$ cat config.mk
export PLATFORM = ihp-sg13g2
export DESIGN_NAME = hazard_forward_ctrl_flat
export DESIGN_NICKNAME = d
export VERILOG_FILES = /design/src/rtl/hazard_forward_ctrl_if.sv /design/src/rtl/hazard_forward_ctrl.sv /design/src/flat_wrapper.sv
export SDC_FILE = /design/constraint.sdc
export NUM_CORES = 1
export LEC_CHECK = 0
export ABC_AREA = 1
export BUFFER_PORTS_ARGS = -buffer_cell sg13g2_buf_4
export CORE_UTILIZATION = 45
export DETAILED_ROUTE_END_ITERATION = 10
export GPL_ROUTABILITY_DRIVEN = 1
export PLACE_DENSITY = 0.7
export SETUP_SLACK_MARGIN = 0.2
export SLEW_MARGIN = 20
export SYNTH_ARGS = -nofsm -noshare
export SYNTH_HDL_FRONTEND = slang
export SYNTH_SLANG_ARGS = --single-unit
$ cat constraint.sdc
create_clock -name clk -period 4.66 [get_ports clk]
set_input_delay 0.699 -clock clk [delete_from_list [all_inputs] [get_ports clk]]
set_output_delay 0.699 -clock clk [all_outputs]
set_load 0.1 [all_outputs]
$ cat src/rtl/hazard_forward_ctrl_if.sv
// Bundle between the ID stage and the forwarding/hazard controller.
// master = ID-stage/datapath side, slave = the controller.
interface hazard_forward_ctrl_if #(
  parameter int NUM_SRC = 2,
  parameter int REG_AW  = 5,
  parameter int CNT_W   = 16
);
  logic                       id_valid;
  logic [NUM_SRC*REG_AW-1:0]  id_src_reg;
  logic [NUM_SRC-1:0]         id_src_used;
  logic [REG_AW-1:0]          id_rd;
  logic                       id_reg_write;
  logic                       id_mem_read;
  logic                       flush;
  logic [2*NUM_SRC-1:0]       fwd_sel;
  logic                       stall;
  logic                       bubble;
  logic [CNT_W-1:0]           stall_cnt;

  modport master (
    output id_valid, id_src_reg, id_src_used, id_rd, id_reg_write, id_mem_read, flush,
    input  fwd_sel, stall, bubble, stall_cnt
  );

  modport slave (
    input  id_valid, id_src_reg, id_src_used, id_rd, id_reg_write, id_mem_read, flush,
    output fwd_sel, stall, bubble, stall_cnt
  );
endinterface

$ cat src/rtl/hazard_forward_ctrl.sv
// Forwarding and load-use hazard controller for the 5-stage pipeline; owns its EX/MEM(/WB) tag pipe.
// Optional feature: define FWD_WB_EN to keep a WB tag and forward from WB (fwd_sel 11).
module hazard_forward_ctrl #(
  parameter int NUM_SRC  = 2,
  parameter int REG_AW   = 5,
  parameter int ZERO_REG = 31,
  parameter int CNT_W    = 16
) (
  input logic                  clk,
  input logic                  reset,
  hazard_forward_ctrl_if.slave bus
);

  localparam logic [REG_AW-1:0] ZERO_IDX = REG_AW'(ZERO_REG);

  typedef struct packed {
    logic              v;
    logic [REG_AW-1:0] rd;
    logic              wr;
    logic              mr;
  } tag_t;

  // Past EX only liveness and index matter, so MEM/WB keep the reduced form.
  typedef struct packed {
    logic              live;
    logic [REG_AW-1:0] rd;
  } fwd_tag_t;

  typedef enum logic {RUN, STALL} state_t;

  state_t               state_q, state_d;
  tag_t                 ex_q, ex_d, id_tag;
  fwd_tag_t             mem_q, mem_d;
`ifdef FWD_WB_EN
  fwd_tag_t             wb_q;
`endif
  logic [CNT_W-1:0]     stall_cnt_q;
  logic [2*NUM_SRC-1:0] fwd_sel;
  logic                 ex_live, lu_match, lu, stall, bubble;

  function automatic logic tag_live(tag_t t);
    return t.v & t.wr & (t.rd != ZERO_IDX);
  endfunction

  assign ex_live = tag_live(ex_q);

  // Per-port bypass selection; the youngest producer is tested first.
  // NOTE: every always_comb output gets a default before any branch, so no latch is inferred.
  always_comb begin
    logic [REG_AW-1:0] src;
    src      = '0;
    fwd_sel  = '0;
    lu_match = 1'b0;
    for (int k = 0; k < NUM_SRC; k++) begin
      src = bus.id_src_reg[k*REG_AW +: REG_AW];
      if (bus.id_src_used[k] && src != ZERO_IDX) begin
        if (ex_live && ex_q.rd == src) begin
          fwd_sel[2*k +: 2] = 2'b10;
          if (ex_q.mr) lu_match = 1'b1;
        end else if (mem_q.live && mem_q.rd == src) begin
          fwd_sel[2*k +: 2] = 2'b01;
`ifdef FWD_WB_EN
        end else if (wb_q.live && wb_q.rd == src) begin
          fwd_sel[2*k +: 2] = 2'b11;
`endif
        end
      end
    end
  end

  // Flush is folded into lu, so a squashed instruction can never stall.
  assign lu = bus.id_valid & ~bus.flush & lu_match;

  // STALL always returns to RUN: the stalled cycle put a bubble into EX, so no second load-use can arise.
  always_comb begin
    state_d = state_q;
    stall   = 1'b0;
    bubble  = 1'b0;
    case (state_q)
      RUN: begin
        if (lu) begin
          stall   = 1'b1;
          bubble  = 1'b1;
          state_d = STALL;
        end
      end
      STALL:   state_d = RUN;
      default: state_d = RUN;
    endcase
  end

  always_comb begin
    id_tag = '{v: bus.id_valid, rd: bus.id_rd, wr: bus.id_reg_write, mr: bus.id_mem_read};
    ex_d   = '0;
    if (bus.id_valid && !bus.flush && !stall) ex_d = id_tag;
    mem_d  = '{live: ex_live, rd: ex_q.rd};
  end

  // NOTE: sequential state uses non-blocking assignments so every register samples pre-edge values.
  // NOTE: the tag pipe is reset in full; a stale valid bit would forward or stall on garbage after reset.
  always_ff @(posedge clk or negedge reset) begin
    if (!reset) begin
      state_q     <= RUN;
      ex_q        <= '0;
      mem_q       <= '0;
`ifdef FWD_WB_EN
      wb_q        <= '0;
`endif
      stall_cnt_q <= '0;
    end else begin
      state_q <= state_d;
      ex_q    <= ex_d;
      mem_q   <= mem_d;
`ifdef FWD_WB_EN
      wb_q    <= mem_q;
`endif
      if (stall && stall_cnt_q != {CNT_W{1'b1}}) stall_cnt_q <= stall_cnt_q + 1'b1;
    end
  end

  assign bus.fwd_sel   = fwd_sel;
  assign bus.stall     = stall;
  assign bus.bubble    = bubble;
  assign bus.stall_cnt = stall_cnt_q;

endmodule

$ cat src/flat_wrapper.sv
// flat-port wrapper written by rule: the top's interface ports become plain ports
module hazard_forward_ctrl_flat 
#(
  parameter int NUM_SRC  = 2,
  parameter int REG_AW   = 5,
  parameter int ZERO_REG = 31,
  parameter int CNT_W    = 16
)
  (clk, reset, bus_id_valid, bus_id_src_reg, bus_id_src_used, bus_id_rd, bus_id_reg_write, bus_id_mem_read, bus_flush, bus_fwd_sel, bus_stall, bus_bubble, bus_stall_cnt);
  hazard_forward_ctrl_if #(.NUM_SRC(NUM_SRC), .REG_AW(REG_AW), .CNT_W(CNT_W)) bus_i ();
  input logic clk;
  input logic reset;
  input wire logic [$bits(bus_i.id_valid)-1:0] bus_id_valid;
  input wire logic [$bits(bus_i.id_src_reg)-1:0] bus_id_src_reg;
  input wire logic [$bits(bus_i.id_src_used)-1:0] bus_id_src_used;
  input wire logic [$bits(bus_i.id_rd)-1:0] bus_id_rd;
  input wire logic [$bits(bus_i.id_reg_write)-1:0] bus_id_reg_write;
  input wire logic [$bits(bus_i.id_mem_read)-1:0] bus_id_mem_read;
  input wire logic [$bits(bus_i.flush)-1:0] bus_flush;
  output wire logic [$bits(bus_i.fwd_sel)-1:0] bus_fwd_sel;
  output wire logic [$bits(bus_i.stall)-1:0] bus_stall;
  output wire logic [$bits(bus_i.bubble)-1:0] bus_bubble;
  output wire logic [$bits(bus_i.stall_cnt)-1:0] bus_stall_cnt;
  assign bus_i.id_valid = bus_id_valid;
  assign bus_i.id_src_reg = bus_id_src_reg;
  assign bus_i.id_src_used = bus_id_src_used;
  assign bus_i.id_rd = bus_id_rd;
  assign bus_i.id_reg_write = bus_id_reg_write;
  assign bus_i.id_mem_read = bus_id_mem_read;
  assign bus_i.flush = bus_flush;
  assign bus_fwd_sel = bus_i.fwd_sel;
  assign bus_stall = bus_i.stall;
  assign bus_bubble = bus_i.bubble;
  assign bus_stall_cnt = bus_i.stall_cnt;
  hazard_forward_ctrl #(.NUM_SRC(NUM_SRC), .REG_AW(REG_AW), .ZERO_REG(ZERO_REG), .CNT_W(CNT_W)) u_core (.clk(clk), .reset(reset), .bus(bus_i));
endmodule
==> run_results.csv, run 1 <==
group,metric,value,unit
run_status,status,"finished, final reports clean",
floorplanning,die_h,116.9,um
worst_setup_path,start_kind,"input pin",
floorplanning,well_tap_count,0,
routing,drt-pass1-iter-count,3,
routing,wire_per_inst,20.60,um
final_layout,final_nets,269,
pwr,comb_power_share,5.5,%
pwr,vdd_drop_max,2605,uV
synth,yosysSeqAreaShare,50.36,%
min_path,hold_class,"reg -> reg",
sta,tightest_slew,0.2174,ns
cts,h-tree-depth,3,
final_layout,drive_gt1_share,24.49,%
worst_setup_path,critical_path_class,"in -> out",
synth,synth_warnings,1,
floorplanning,initial_core_util,46.55,%
grt,grt_overflow,0,
final_layout,diodes,0,
final_layout,finalNonFillerCells,245,
cts,cts_hold_buf,0,
routing,vias_per_cell,5.216,
pwr,power_leakage,0.1892,uW
sta,min_period,2.320,ns
synth,synth_comb_area_leader,"simple AND/OR/NAND/NOR gates",
routing,num_vias,1278,
worst_setup_path,slowest_stage,"buf_4",
synth,synth_simple_gate_area_share,27.92,%
pwr,switching_power,72.21,uW
final_layout,fillers,361,
pwr,clock_power_share,24.8,%
cts,cts_tree,"built",
floorplanning,pin_count,45,
sta,setup_viol,0,
routing,drcViolationCount,0,
grt,grt_start_max_net_pins,9,
synth,synth_cell_types,21,
floorplanning,die_x,116.9,um
sta,drv_fanout,0,
synth,synth_compound_area_share,2.587,%
sta,slew_violations,0,
placed_design,io_buffers,44,
grt,grt_pass1_wl,8287,um
synth,syn-num-nets,209,
final_layout,syn_to_final_growth,25.87,%
grt,antenna_found_initial,0,
floorplanning,num_rows,21,
cts,clk-insertion-delay-late,0.21,ns
grt,grt_pass1_vias,1372,
cts,cts.repair.resized,0,
pwr,p_sw_share,13.81,%
routing,first_iter_violations,32,
floorplanning,core_area,6477,um2
grt,gr-usage-all-layers,5.344,%
cts,clock_sinks,31,
floorplanning,die-area,13660,um2
worst_setup_path,cp_cell_sequence,"buf_4, xnor2_1, nand3_1, nor2_1, nand3_1, a21oi_2, buf_4",
cts,clk_path_buf_depth,2,
synth,syn_area_per_cell,16.21,um2
cts,clk_pin_slew_worst_paths,0.04,ns
pwr,p_int,450.3,uW
worst_setup_path,worstPathArrival,1.62,ns
worst_setup_path,crit_path_end_kind,"primary output",
sta,setup_tns,0,ns
synth,netlist_instances,186,
worst_setup_path,cp_max_fo,6,
synth,synth-xor-area-share,13.48,%
job,maxCapViolCount,0,
pwr,seqPwrFrac,69.7,%
routing,wl,5047,um
sta,skew,0.004863,ns
placed_design,hpwl,4181,um
worst_setup_path,crit_required,3.96,ns
sta,hold_viol,0,
placed_design,gp_congestion,0.4868,
routing,ant_nets,0,
cts,cts_inserted_buffers,9,
synth,synthMuxAreaShare,0,%
cts,cts_setup_buffers,0,
synth,synth_area,3016,um2
synth,ys_seq_elements,31,
final_layout,postLayoutCoreUtil,58.60,%
pwr,power.density,137.7,nW/um2
sta,slew_headroom,91.33,%
sta,rsz0062_at_grt,"false",
sta,post-route-period-util,49.79,%
sta,fmax,0.4310,GHz
worst_setup_path,slowest_delay,0.22,ns
cts,root_buffer,"buf_4",
placed_design,dp_cells,235,
## cells in the final DEF, fill, tap and decap left out, drive strengths merged
cell type / instances
buf: 63
nand2: 37
dfrbpq: 31
nand3: 22
inv: 20
xnor2: 15
nor2b: 15
xor2: 13
nor3: 6
nand4: 5
nor2: 4
o21ai: 4
a21oi: 4
nor4: 3
nand3b: 2
nand2b: 1
## routing by layer
metal   track usage, %  share of wire, %  vias up  wire, um
Metal4               0              0.20        0        10
Metal5               0                 0        -         0
Metal3           8.523                47        2      2378
Metal2           13.49                53      537      2658
Metal1               -                 -      739         -
## sequential cells by signal, indices dropped and copies added, names as in the netlist
register              cells
u_core.ex_q               8
u_core.bus.stall_cnt     16
u_core.state_q            1
u_core.mem_q              6
## cell usage after synthesis
| library cell | count | area share (%) |
|---|---|---|
| nor2_1 | 4 | 0.96 |
| xor2_1 | 13 | 6.3 |
| inv_1 | 19 | 3.4 |
| o21ai_1 | 4 | 1.2 |
| nor3_2 | 3 | 1.6 |
| nand2_2 | 3 | 1.1 |
| xnor2_1 | 15 | 7.2 |
| nand2_1 | 34 | 8.2 |
| nor4_1 | 3 | 1.1 |
| buf_1 | 2 | 0.48 |
| a21oi_1 | 3 | 0.90 |
| nand2b_1 | 1 | 0.30 |
| nand4_1 | 5 | 1.8 |
| nand3b_1 | 2 | 0.84 |
| dfrbpq_1 | 31 | 50 |
| nor3_1 | 3 | 0.90 |
| nor2b_1 | 15 | 4.5 |
| nand3_1 | 22 | 6.6 |
| a21oi_2 | 1 | 0.48 |
| buf_8 | 1 | 0.78 |
| buf_4 | 2 | 0.96 |
## power groups by stage
stage | Combinational [uW] | Sequential, uW | Clock (uW)
after detailed placement | 29.1 | 368 | 0
after CTS | 29.2 | 364 | 133
final | 28.9 | 364 | 129
after floorplan | 11.6 | 368 | 0
after global routing | 31.5 | 364 | 145
after global placement | 29.1 | 368 | 0
## worst max-delay path, delay by kind of cell
kind / cells / cell delay (ns)
AND/OR/NAND/NOR: 3 / 0.34
AO/OA/AOI/OAI: 1 / 0.19
XOR/XNOR: 1 / 0.08
buffers and inverters: 2 / 0.29
## worst paths after layout
check | startpoint | endpoint | slack [ns] | cells after the start
max in group asynchronous | reset | u_core.mem_q[4] | 3.47 | 3
hold reg to reg | u_core.ex_q[2] | u_core.mem_q[0] | 0.26 | 0
setup / recovery | bus_id_src_reg[2] | bus_bubble | 2.34 | 7
min in group asynchronous | reset | u_core.bus.stall_cnt[1] | 0.68 | 1
hold / removal | u_core.ex_q[2] | u_core.mem_q[0] | 0.26 | 0
setup reg to reg | u_core.bus.stall_cnt[0] | u_core.bus.stall_cnt[11] | 2.65 | 11
## through the flow
step                      setup slack [ns]  area [um2]  hold WS, ns  power [uW]
after global routing                 2.241        3796       0.2717       540.3
after global placement               2.355        3660       0.2521       397.1
final                                2.340        3796       0.2587       522.7
after CTS                            2.333        3796       0.2594       526.0
after floorplan                      1.821        3016       0.2306       379.3
after detailed placement             2.338        3660       0.2512       397.2
## cell type report
class / count / area, um2 / share of cell area (%)
clock buffer: 9 / 130.6 / 3.442
multi-input combinational: 131 / 1326 / 34.94
clock inverter: 1 / 5.443 / 0.1434
timing repair buffer: 54 / 711.2 / 18.74
sequential: 31 / 1519 / 40.01
inverter: 19 / 103.4 / 2.725
## cells by family (layout without fill, tap and decap cells)
family / after synthesis / after routing
and+or+nand+nor: 95 / 95
DFF: 31 / 31
xor gates and xnor gates: 28 / 28
buffers and inverters: 24 / 83
AOI/OAI and AO/OA: 8 / 8
Power figures use the tool's default switching activity.
==> run 2: changes to the inputs <==
- clock period: 4.66 -> 2.4 ns (I/O delays scaled with it)
==> run 2 against run 1 <==
  * Clock skew is 0.0021 ns lower
  * Sequential share of layout area is 0.23 points lower
  * Hold slack worse by 0.0012 ns
  * Final cell count is 0.82% higher
  * Non-clock buffer count is 2 higher
  * Clock-buffer cell count stayed put
  * Sequential power is 94% higher
  * Largest cell class unchanged
  * Highest routed layer unchanged
==> run_results.csv, run 2 (synthesis gave the netlist of run 1 again) <==
group,metric,value,unit
grt,grt_start_max_net_pins,9,
sta,post-route-period-util,82.49,%
routing,num_vias,1354,
placed_design,hpwl,4183,um
cts,clk_path_buf_depth,2,
grt,grt_pass1_vias,1478,
cts,cts_hold_buf,0,
grt,gr-usage-all-layers,5.643,%
worst_setup_path,crit_path_end_kind,"flip-flop",
sta,setup_tns,0,ns
floorplanning,pin_count,45,
final_layout,final_cell_mix,"54 x buf_4, 34 x nand2_1, 31 x dfrbpq_1, 22 x nand3_1, 20 x inv_1",
pwr,power_leakage,0.1868,uW
final_layout,mostFrequentLayoutCell,"buf_4",
min_path,hold_class,"reg -> reg",
final_layout,final_nets,271,
grt,grt_use_metal2,14.25,%
placed_design,pre_cts_ws,0.3208,ns
pwr,power.total,1013,uW
floorplanning,die-area,13660,um2
final_layout,largest_reg_flops,16,
grt,antenna_found_initial,0,
sta,setup_viol,0,
floorplanning,well_tap_count,0,
pwr,power.density,265.4,nW/um2
grt,use_metal4,0,%
final_layout,diodes,0,
routing,ant_nets,0,
final_layout,postLayoutCoreUtil,58.94,%
sta,drv_fanout,0,
cts,h-tree-depth,3,
cts,cts_tree,"built",
routing,wire_per_inst,20.87,um
cts,clk_pin_slew_worst_paths,0.04,ns
routing,drcViolationCount,0,
sta,hold_viol,0,
final_layout,drive_gt1_share,24.70,%
routing,drt-pass1-iter-count,4,
cts,root_buffer,"buf_4",
sta,slew_violations,0,
job,maxCapViolCount,0,
worst_setup_path,start_kind,"flip-flop",
placed_design,gp_congestion,0.4831,
worst_setup_path,crit_required,2.50,ns
cts,cts_inserted_buffers,9,
worst_setup_path,cp_max_fo,6,
sta,worst_slack,0.4204,ns
cts,clk-insertion-delay-late,0.21,ns
routing,wl,5154,um
worst_setup_path,worstPathArrival,2.08,ns
routing,vias_per_cell,5.482,
grt,grt_use_metal3,8.990,%
sta,tightest_slew,0.2265,ns
run_status,status,"finished, final reports clean",
floorplanning,die_h,116.9,um
grt,grt_overflow,0,
sta,slew_headroom,90.97,%
floorplanning,num_rows,21,
floorplanning,die_x,116.9,um
sta,hold_ws,0.2576,ns
final_layout,syn_to_final_growth,26.59,%
floorplanning,core_area,6477,um2
grt,grt_busiest_layer,"Metal2",
placed_design,io_buffers,44,
floorplanning,initial_core_util,46.55,%
sta,skew,0.002770,ns
cts,cts.repair.resized,0,
pwr,vdd_drop_max,7259,uV
cts,clock_sinks,31,
sta,fmax,0.5051,GHz
routing,first_iter_violations,42,
sta,min_period,1.980,ns
worst_setup_path,critical_path_class,"reg -> reg",
grt,grt_pass1_wl,8748,um
sta,rsz0062_at_grt,"false",
[run 2: cell types whose count changed in the layout (fill, tap and decap cells not counted)]
cell   change
buf_1      +1
buf_4      +1
[run 2: final timing paths]
check	cells past startpoint	from	to	slack (ns)
setup reg to reg	12	u_core.bus.stall_cnt[0]	u_core.bus.stall_cnt[0]	0.42
hold / removal	0	u_core.ex_q[4]	u_core.mem_q[2]	0.26
min in group asynchronous	1	reset	u_core.bus.stall_cnt[7]	0.34
max in group asynchronous	3	reset	u_core.ex_q[4]	1.56
hold reg to reg	0	u_core.ex_q[4]	u_core.mem_q[2]	0.26
setup / recovery	12	u_core.bus.stall_cnt[0]	u_core.bus.stall_cnt[0]	0.42
[run 2: area by class of cell]
cell class	instances	area [um2]
fill	365	2660
sequential	31	1519
multi-input combinational	131	1326
timing repair buffer	56	733.0
clock buffer	9	130.6
inverter	19	103.4
clock inverter	1	5.443
[run 2: worst max-delay path: stages, from the launching register on]
cell      delay, ns
dfrbpq_1       0.24
nand2_2        0.10
nor3_2         0.15
nand4_1        0.25
nor3_2         0.20
nand3_1        0.21
nor3_2         0.14
nand3_1        0.11
buf_4          0.10
buf_1          0.11
buf_1          0.14
nand3_1        0.06
nand2_1        0.06
[run 2: repair_timing]
item / 4_1_cts / 5_1_grt
setup buffers: 0 / 3
hold endpoints to repair: 0 / 0
endpoints found under the setup margin: 0 / 6
[run 2: power breakdown]
group	internal, uW	switching, uW	total (uW)
Combinational	33.8	22.9	56.8
Clock	138	111	249
Sequential	703	4.40	707
Total	874	138	1010
[run 2: routing by layer]
| metal | vias to the layer above | wire length [um] |
|---|---|---|
| Metal2 | 597 | 2710 |
| Metal5 | - | 0 |
| Metal4 | 0 | 60 |
| Metal1 | 745 | - |
| Metal3 | 12 | 2383 |
[run 2: through the flow]
| stage | area (um2) | instances |
|---|---|---|
| 6_report | 3818 | 247 |
| 5_1_grt | 3818 | 247 |
| 4_1_cts | 3788 | 244 |
| 3_5_place_dp | 3652 | 234 |
| 3_3_place_gp | 3652 | 234 |
| 2_1_floorplan | 3016 | 186 |
==> run 3: changes to the inputs <==
- clock period: 2.4 -> 1.9 ns (I/O delays scaled with it)
==> run 3 against run 2 <==
  * Via count is 1.9% higher
  * Worst setup slack got worse by 0.078 ns
  * Clock power up 50%
==> run_results.csv, run 3 (synthesis gave the netlist of run 1 again) <==
group,metric,value,unit
final_layout,diodes,0,
worst_setup_path,critical_path_class,"reg -> reg",
final_layout,drive_gt1_share,26.92,%
grt,grt_overflow,0,
grt,gr-usage-all-layers,5.739,%
worst_setup_path,ff2ff_setup_slack,0.34,ns
floorplanning,die_x,116.9,um
floorplanning,die_h,116.9,um
placed_design,gp_congestion,0.4909,
cts,h-tree-depth,3,
final_layout,final-seq-area,1526,um2
final_layout,syn_to_final_growth,31.11,%
routing,wire_per_inst,21.33,um
worst_setup_path,cp_max_fo,8,
sta,rsz0062_at_grt,"false",
placed_design,placed_area,3685,um2
min_path,hold_class,"in -> reg",
worst_setup_path,crit_path_end_kind,"flip-flop",
run_status,status,"finished, final reports clean",
cts,root_buffer,"buf_4",
routing,vias_per_cell,5.308,
sta,hold_ws,0.2195,ns
sta,min_period,1.558,ns
sta,hold_viol,0,
worst_setup_path,worstPathArrival,1.65,ns
sta,drv_fanout,0,
routing,drt-pass1-iter-count,4,
final_layout,final_nets,278,
routing,drcViolationCount,0,
placed_design,dp_cells,237,
routing,num_vias,1380,
sta,setup_tns,0,ns
final_layout,mostFrequentLayoutCell,"buf_4",
sta,slew_headroom,91.11,%
sta,skew,0.01017,ns
sta,fmax,0.6420,GHz
grt,grt_pass1_vias,1428,
cts,clk_pin_slew_worst_paths,0.04,ns
routing,first_iter_violations,47,
worst_setup_path,start_kind,"flip-flop",
cts,clk_path_buf_depth,2,
sta,post-route-period-util,81.98,%
cts,cts_inserted_buffers,9,
final_layout,fin_area,3954,um2
floorplanning,core_area,6477,um2
final_layout,fillers,370,
cts,cts_tree,"built",
floorplanning,well_tap_count,0,
final_layout,finalNonFillerCells,260,
cts,clock_sinks,31,
grt,grt_pass1_wl,8704,um
final_layout,multiInputGateArea,1330,um2
routing,ant_nets,0,
floorplanning,pin_count,45,
routing,wl,5545,um
cts,cts_hold_buf,0,
floorplanning,num_rows,21,
floorplanning,initial_core_util,46.55,%
job,maxCapViolCount,0,
final_layout,final_cell_mix,"53 x buf_4, 34 x nand2_1, 27 x dfrbpq_1, 22 x nand3_1, 21 x buf_1",
floorplanning,die-area,13660,um2
placed_design,hpwl,4329,um
pwr,power_leakage,0.1784,uW
pwr,power.density,338.6,nW/um2
cts,clk-insertion-delay-late,0.22,ns
final_layout,largest_reg_flops,16,
sta,tightest_slew,0.2228,ns
grt,antenna_found_initial,0,
worst_setup_path,crit_required,1.99,ns
grt,grt_start_max_net_pins,9,
pwr,vdd_drop_max,4124,uV
sta,slew_violations,0,
placed_design,io_buffers,44,
sta,setup_viol,0,
run 3: changes by cell type in the layout (fill, tap and decap cells not counted), sizes merged:
cell	previous run	this run
buf	65	78
run 3: through the flow:
step	worst slack [ns]	total power [uW]	util, %
2_1_floorplan	0.08062	930.6	-
3_3_place_gp	0.3050	973.9	56.89
3_5_place_dp	0.2071	974.6	56.89
4_1_cts	0.2645	1347	60.00
5_1_grt	0.1714	1384	61.04
6_report	0.3424	1339	61.04
run 3: critical path, stage by stage, from the launching register on:
cell	delay, ns
dfrbpq_2	0.22
nand2_2	0.06
nor3_2	0.10
nand4_1	0.16
nor3_2	0.13
nand3_1	0.16
nor3_2	0.13
nand3_1	0.16
buf_1	0.11
buf_4	0.10
nand3_1	0.05
nand2_1	0.06
run 3: timing repair:
item	4_1_cts	5_1_grt
pin swaps	1	6
setup endpoints to repair	5	19
resized for setup	0	8
cloned	0	0
setup buffers	3	4
run 3: area by class of cell:
| cell class | instances | area share (%) |
|---|---|---|
| multi-input combinational | 131 | 33.64 |
| timing repair buffer | 63 | 20.56 |
| clock inverter | 1 | 0.1377 |
| clock buffer | 15 | 4.406 |
| inverter | 19 | 2.662 |
| sequential | 31 | 38.60 |
run 3: path summary, 6_finish.rpt:
| kind | from | endpoint | depth (start not counted) |
|---|---|---|---|
| min in group asynchronous | reset | u_core.bus.stall_cnt[0] | 1 |
| max in group asynchronous | reset | u_core.ex_q[7] | 3 |
| hold / removal | bus_id_rd[0] | u_core.ex_q[2] | 2 |
| setup / recovery | u_core.bus.stall_cnt[0] | u_core.bus.stall_cnt[1] | 11 |
| setup reg to reg | u_core.bus.stall_cnt[0] | u_core.bus.stall_cnt[1] | 11 |
| hold reg to reg | u_core.ex_q[4] | u_core.mem_q[2] | 0 |
run 3: routing by layer:
layer	up-vias	GRT usage [%]	part of all wire [%]	routed length (um)
Metal1	765	-	-	-
Metal2	603	14.32	52	2908
Metal3	12	9.275	46	2570
Metal4	0	0	1.2	66
Metal5	-	0	0	0
run 3: where the power goes:
| group | internal [uW] | switching, uW | total [uW] |
|---|---|---|---|
| registers | 887 | 5.60 | 893 |
| clock network | 210 | 164 | 374 |
| logic | 42.8 | 29.1 | 72.0 |
